===== src/rtl/pipe_seq_pkg.sv =====
// Shared types and defaults for the pipeline sequencer.
package pipe_seq_pkg;

  typedef enum logic [1:0] {
    IDLE   = 2'd0,
    RUN    = 2'd1,
    DRAIN  = 2'd2,
    VECTOR = 2'd3
  } seqStateT;

  localparam int DEF_NUM_STAGES = 2;
  localparam int DEF_ADDR_W     = 8;
  localparam int DEF_STALL_W    = 8;

  localparam logic [7:0] DEF_VEC_ADDR = 8'hF0;

endpackage


===== src/rtl/irq_capture.sv =====
// Interrupt capture: rising-edge detect on irq plus a pending latch.
// Clear has priority over a coincident set so a stop or vector entry
// always leaves nothing pending.
module irq_capture (
  input  logic clk,
  input  logic rst_n,
  input  logic irq,
  input  logic enable,
  input  logic clear,
  output logic pending
);

  logic irqPrev;

  // Track the previous irq sample and latch edges seen while enabled.
  always_ff @(posedge clk or negedge rst_n) begin
    if (!rst_n) begin
      irqPrev <= 1'b0;
      pending <= 1'b0;
    end else begin
      irqPrev <= irq;
      if (clear) begin
        pending <= 1'b0;
      end else if (enable && irq && !irqPrev) begin
        pending <= 1'b1;
      end
    end
  end

endmodule


===== src/rtl/pipe_sequencer.sv =====
// Pipeline sequencer: advance handshake across NUM_STAGES stages,
// start/stop control, interrupt drain/flush/vector and stall accounting.
// Optional feature macro: PIPE_SEQ_STALL_CNT_EN (stall counter present when defined,
// otherwise stall_cnt is tied to zero).
module pipe_sequencer
  import pipe_seq_pkg::*;
#(
  parameter int                NUM_STAGES = DEF_NUM_STAGES,
  parameter int                ADDR_W     = DEF_ADDR_W,
  parameter logic [ADDR_W-1:0] VEC_ADDR   = ADDR_W'(DEF_VEC_ADDR),
  parameter int                STALL_W    = DEF_STALL_W
) (
  input  logic                  clk,
  input  logic                  rst_n,
  input  logic                  start,
  input  logic [NUM_STAGES-1:0] stage_done,
  input  logic [ADDR_W-1:0]     pc_next,
  input  logic                  irq,
  input  logic                  iret,
  output logic                  advance,
  output logic                  flush,
  output logic                  redirect_valid,
  output logic [ADDR_W-1:0]     redirect_addr,
  output logic [ADDR_W-1:0]     epc,
  output logic                  running,
  output logic                  in_isr,
  output logic [STALL_W-1:0]    stall_cnt
);

  seqStateT          state, stateNext;
  logic              allDone;
  logic              irqPending;
  logic              pendingClear;
  logic              advanceNext, flushNext, redirectValidNext, inIsrNext;
  logic [ADDR_W-1:0] redirectAddrNext, epcNext;

  assign allDone = &stage_done;

  irq_capture uIrqCapture (
    .clk     (clk),
    .rst_n   (rst_n),
    .irq     (irq),
    .enable  (state != IDLE),
    .clear   (pendingClear),
    .pending (irqPending)
  );

  // Next-state and next-output decode; stop overrides every other event.
  always_comb begin
    stateNext         = state;
    advanceNext       = 1'b0;
    flushNext         = 1'b0;
    redirectValidNext = 1'b0;
    redirectAddrNext  = redirect_addr;
    epcNext           = epc;
    inIsrNext         = in_isr;
    pendingClear      = 1'b0;
    if (!start) begin
      stateNext    = IDLE;
      inIsrNext    = 1'b0;
      pendingClear = 1'b1;
    end else begin
      if (iret) begin
        inIsrNext = 1'b0;
      end
      case (state)
        IDLE: stateNext = RUN;
        RUN: begin
          // Draining waits out an advance in flight so stages see it first.
          if (irqPending && !in_isr && !advance) begin
            stateNext = DRAIN;
          end else if (allDone && !advance) begin
            advanceNext = 1'b1;
          end
        end
        DRAIN: begin
          if (allDone) begin
            flushNext    = 1'b1;
            epcNext      = pc_next;
            stateNext    = VECTOR;
            pendingClear = 1'b1;
          end
        end
        VECTOR: begin
          redirectValidNext = 1'b1;
          redirectAddrNext  = VEC_ADDR;
          inIsrNext         = 1'b1;
          stateNext         = RUN;
        end
        default: stateNext = IDLE;
      endcase
    end
  end

  // State and registered outputs.
  always_ff @(posedge clk or negedge rst_n) begin
    if (!rst_n) begin
      state          <= IDLE;
      advance        <= 1'b0;
      flush          <= 1'b0;
      redirect_valid <= 1'b0;
      redirect_addr  <= '0;
      epc            <= '0;
      in_isr         <= 1'b0;
      running        <= 1'b0;
    end else begin
      state          <= stateNext;
      advance        <= advanceNext;
      flush          <= flushNext;
      redirect_valid <= redirectValidNext;
      redirect_addr  <= redirectAddrNext;
      epc            <= epcNext;
      in_isr         <= inIsrNext;
      running        <= (stateNext != IDLE);
    end
  end

`ifdef PIPE_SEQ_STALL_CNT_EN
  logic               stallClear, stallInc;
  logic [STALL_W-1:0] stallCount;

  assign stallClear = start && (state == IDLE);
  assign stallInc   = start && (state == RUN) && !advance;

  // Saturating count of RUN cycles without an advance; holds across stop.
  always_ff @(posedge clk or negedge rst_n) begin
    if (!rst_n) begin
      stallCount <= '0;
    end else if (stallClear) begin
      stallCount <= '0;
    end else if (stallInc && (stallCount != {STALL_W{1'b1}})) begin
      stallCount <= stallCount + 1'b1;
    end
  end

  assign stall_cnt = stallCount;
`else
  assign stall_cnt = '0;
`endif

endmodule


===== config.mk =====
export PLATFORM = asap7
export DESIGN_NAME = pipe_sequencer
export DESIGN_NICKNAME = d
export VERILOG_FILES = /design/src/rtl/pipe_seq_pkg.sv /design/src/rtl/irq_capture.sv /design/src/rtl/pipe_sequencer.sv
export SDC_FILE = /design/constraint.sdc
export NUM_CORES = 1
export LEC_CHECK = 0
export ABC_AREA = 0
export BUFFER_PORTS_ARGS = -buffer_cell BUFx2_ASAP7_75t_R
export CAP_MARGIN = 10
export CORE_UTILIZATION = 35
export CORNER = TC
export CTS_CLUSTER_SIZE = 40
export DETAILED_ROUTE_END_ITERATION = 7
export PLACE_DENSITY_LB_ADDON = 0.1
export SYNTH_ARGS = -nofsm -noshare
export SYNTH_HDL_FRONTEND = slang
export SYNTH_SLANG_ARGS = --single-unit

===== constraint.sdc =====
# times in ps, capacitances in fF
create_clock -name clk -period 210 [get_ports clk]
set_input_delay 21 -clock clk [delete_from_list [all_inputs] [get_ports clk]]
set_output_delay 21 -clock clk [all_outputs]
set_load 5 [all_outputs]

# Word-level counts from Yosys, hierarchy flattened
# Cells that the tools add are included.
[word_totals]
register_bits = 18
inputBits = 15
word_cells = 49
[classes]
eq_ne = 4
n_mux = 19
reduce_logical = 16
[ops]
columns = ["cell", "count"]
rows = [
  ["2-to-1 mux 1 bit", 15],
  ["2-to-1 mux 2 bit", 3],
  ["one-hot mux 2 bit (3 select lines)", 1],
  ["nonzero test 2 bit", 3],
  ["logical AND 1 bit", 5],
  ["== test 2 bit (second input constant)", 2],
  ["AND reduction 2 bit", 2],
  ["AND reduction 4 bit", 1],
  ["zero test 1 bit", 3],
  ["!= test 3 x 1 -> 1 bit (second input constant)", 1],
  ["== test 2 x 1 -> 1 bit (second input constant)", 1],
  ["zero test 2 bit", 1],
  ["OR reduction 2 bit", 1],
]

# Depth between registers and ports, before layout
[depth]
word_depth = 7
depth_mapped = 4

# By module
# A second synthesis with hierarchy kept.
[unflattened]
cells_unflattened = 94
area_unflattened_um2 = 12.874
[modules_own_cells]
columns = ["module", "n_inst", "cells_per_inst", "area_each_um2", "seq_area_each_um2"]
rows = [
  ["pipe_sequencer", 1, 87, 11.781, 6.065],
  ["irq_capture", 1, 7, 1.094, 0.758],
]

# Least setup slack after synthesis
# No wires, ideal clock.
[synth_path]
kind = "flip-flop to flip-flop"
start = "register state[0]"
end = "register in_isr"
setup_ps = 24.5
arrival_time_ps = 168.0
required_time_ps = 185.5
path_slack_ps = 17.5
path_stages_with_launch = 4
synth_period_minus_slack_ps = 192.5
cell_sequence = "DFFASRHQNx1 BUFx2 OR3x1 NAND2x1"
[synth_between]
elab_chain_cells = 3
elab_cells_between_ends = 4
[synth_rtl]
columns = ["element", "line_no", "text"]
rows = [
  ["from (decl)", "pipe_sequencer.sv:30", "seqStateT state, stateNext;"],
  ["from (signal assigned)", "pipe_sequencer.sv:107", "state <= stateNext;"],
  ["== test 2 bit *", "pipe_sequencer.sv:66", "case (state)"],
  ["2-to-1 mux 1 bit", "pipe_sequencer.sv:66", ""],
  ["2-to-1 mux 1 bit", "pipe_sequencer.sv:58", "if (!start) begin"],
  ["to (signal assigned)", "pipe_sequencer.sv:113", "in_isr <= inIsrNext;"],
  ["to (decl)", "pipe_sequencer.sv:26", "output logic in_isr,"],
]
# Every way passes the cells marked *; elsewhere a longest branch is shown, timed or not.
# A chain may end at the register's enable or synchronous reset.

# Worst setup path after layout
[layout_path]
start = "register state[1]"
end = "register state[0]"
[layout_between]
elab_chain_cells = 4
elab_cells_between_ends = 7
[layout_rtl]
columns = ["element", "line_no"]
rows = [
  ["== test 2 bit or zero test 2 bit (tied branches)", "pipe_sequencer.sv:66"],
  ["OR reduction 2 bit (no source line)", "n/a"],
  ["one-hot mux 2 bit (3 select lines) *", "pipe_sequencer.sv:66"],
  ["2-to-1 mux 2 bit *", "pipe_sequencer.sv:58"],
  ["via stateNext[0]", "pipe_sequencer.sv:30"],
]
# Mark *: on every way through the listed nets, which the timed path passes. The rest lies on a longest branch.

==> flow_summary.yaml <==
worst_setup_path:
  crit_path_end_kind: "flip-flop"
  crit_buf_inv: 1
  worstSetupPathType: "reg2reg"
  cpPeakStageDelay_ps: 74
  cp-start-kind: "flip-flop"
  reg2reg_depth: 3
  crit_family: "flip-flops"
  crit_fanout: 5
  crit_chain: "INVx3 > OR5x1 > OA211x2"
  worst-r2r-setup-slack_ps: 17
  cp.required_ps: 253
  worstReg2RegEnd: "state[0]"
  timing.rr.start: "state[1]"
  slowest_stage: "DFFASRHQNx1"
  arrival_ps: 236
clock_tree:
  clk_latency_ps: 45
  h-tree-depth: 1
  clk_path_buf_depth: 2
  clk_pin_slew_worst_paths_ps: 30
  numCtsBuffers: 3
  clockRootBuffer: "BUFx2"
  cts_tree: "built"
  cts.sinks: 18
drt:
  ant_nets: 0
  drtPass1Iterations: 2
  drtIter0Drc: 7
  routedWlPerCell_microns: 1.25
  drc: 0
  m2_length_microns: 89
  drt-total-wl_microns: 232
  vias: 875
  via_per_inst: 4.70
  routed-wl-m3_microns: 100
  m4_length_microns: 16
global_route:
  overflow: 0
  grt_pass1_wl_microns: 389
  grt_usage_pct: 4.74
  grt_pass1_vias: 935
  grt_max_degree: 19
synth:
  syn_avg_cell_area_sq_um: 0.139
  synth_area_leader_cell: "DFFASRHQNx1"
  yosysTopAreaCellShare_pct: 54.5
  yosysSeqAreaShare_pct: 54.5
  ys_seq_elements: 18
  ys_top_cells_by_area: "DFFASRHQNx1 (54%), BUFx2 (9.3%), AND4x1 (7.3%), INVx1 (6.3%), AO21x1 (4.9%)"
  yosys_warnings: 1
  synthCells: 90
  syn-cell-area_sq_um: 12.5
  ys_types: 20
place:
  placed_area_sq_um: 16.1
  hpwlAfterDp_microns: 186
  io_buffers: 31
  place.gp.congestion: 0.466
power_and_ir_drop:
  p_total_w: 0.000168
  pwr_density_cell_mw_per_mm2: 10000
  peakVddDrop_mv: 2.61
  p_leak_nw: 11.2
worst_hold_path:
  hold_class: "in2reg"
  holdPathStages: 3
  min_from: "pc_next[1]"
  min_to: "epc[1]"
timing:
  setup_tns_ps: 0
  whs_ps: 4.34
  slew_headroom_pct: 74.2
  tightest_slew_ps: 82.7
  fmax_mhz: 5180
  timing.final.crit_period_ps: 193
  setup_violations: 0
  fin_skew_ps: 3.88
  rsz0062_at_grt: "false"
  final.period_utilization_pct: 91.8
  slew_violations: 0
  hold_viol_final: 0
finish:
  fillCellCount: 205
  final_util_pct: 50.0
  final_common_cell: "BUFx2"
  regArea_sq_um: 6.82
  synthToLayoutAreaGrowth_pct: 34.3
  final_nets: 161
  n_antenna_cell: 0
  final_cell_area_sq_um: 16.8
  layout_common_cells: "BUFx2 (41), INVx1 (18), DFFASRHQNx1 (18), TIEHIx1 (18), TIELOx1 (12)"
  multiInputGateArea_sq_um: 3.24
  drive_gt1_share_pct: 36.8
floorplanning:
  design.die.area_sq_um: 63.7
  die_x_microns: 7.98
  rows: 21
  core_sq_um: 33.7
  initial_core_util_pct: 37.2
  ios: 44
  fp.dieH_microns: 7.98
status:
  status: "completed"
run:
  cap_violations: 0
## worst max path at each step
stage                        start                   to  cells past startpoint
after floorplan           state[0]               in_isr                      3
after global placement    state[1]             state[0]                      3
after detailed placement     start  uIrqCapture.pending                      4
after CTS                 state[1]               epc[5]                      4
after global routing      state[1]               epc[6]                      4
final                     state[1]             state[0]                      3
## synth_stat cells
master and count:
TIEHIx1 1, AOI21x1 2, BUFx6f 1, BUFx2 16
NAND2x1 3, NAND3x2 1, OA211x2 3, INVx2 2
BUFx3 1, AND3x1 1, AND4x1 9, AO21x1 7
TIELOx1 1, INVx3 1, DFFASRHQNx1 18, INVx1 18
OR5x1 1, AND2x2 1, OA21x2 1, OR3x1 2
## sequential cells by signal, summed over array words and instances, names as in the netlist
name	count
epc	8
state	2
advance	1
flush	1
in_isr	1
redirect_addr	1
redirect_valid	1
running	1
uIrqCapture.irqPrev	1
uIrqCapture.pending	1
## per-layer routing
layer  vias up  part of all wire, %  GRT usage (%)
M7           -                    0              0
M1         347                    -              -
M5           0                   11           3.92
M4          29                  6.9           1.84
M6           0                    0              0
M2         450                   38           9.39
M3          49                   43           8.53
## layout make-up
| cell class | count | area share, % |
|---|---|---|
| multi-input cells | 31 | 19.2 |
| inverters | 21 | 5.81 |
| well taps | 42 | 7.28 |
| clock buffers | 3 | 1.30 |
| flip-flops and latches | 18 | 40.6 |
| repair buffers | 41 | 18.0 |
| tie cells | 30 | 7.80 |
## what timing repair did
action | CTS | global route
hold buffers | 7 | 0
resized for setup | 0 | 0
setup buffers | 0 | 0
endpoints found under the hold margin | 21 | 0
## worst register-to-register path, stage by stage, from the launching register on
cell	delay, ps
DFFASRHQNx1	74
INVx3	21
OR5x1	54
OA211x2	43
## cells by family after synthesis
family / Yosys count / synth area share (%)
buf+inv: 39 / 19.0
flops: 18 / 54.5
simple gates: 18 / 15.5
compound gates: 13 / 10.4
other cells: 2 / 0.698
## power breakdown
| part | switching (W) | internal, W |
|---|---|---|
| clock network | 0.0000298 | 0.0000149 |
| registers | 0.00000248 | 0.0000744 |
| logic | 0.0000311 | 0.0000155 |
## through the flow
step | std cells | setup WS [ps]
after floorplan | 118 | 17.5
after global placement | 176 | 19.8
after detailed placement | 176 | 20.2
after CTS | 186 | 17.5
after global routing | 186 | 11.8
final | 186 | 17.1
No activity file was read; power rests on OpenSTA's default activity.
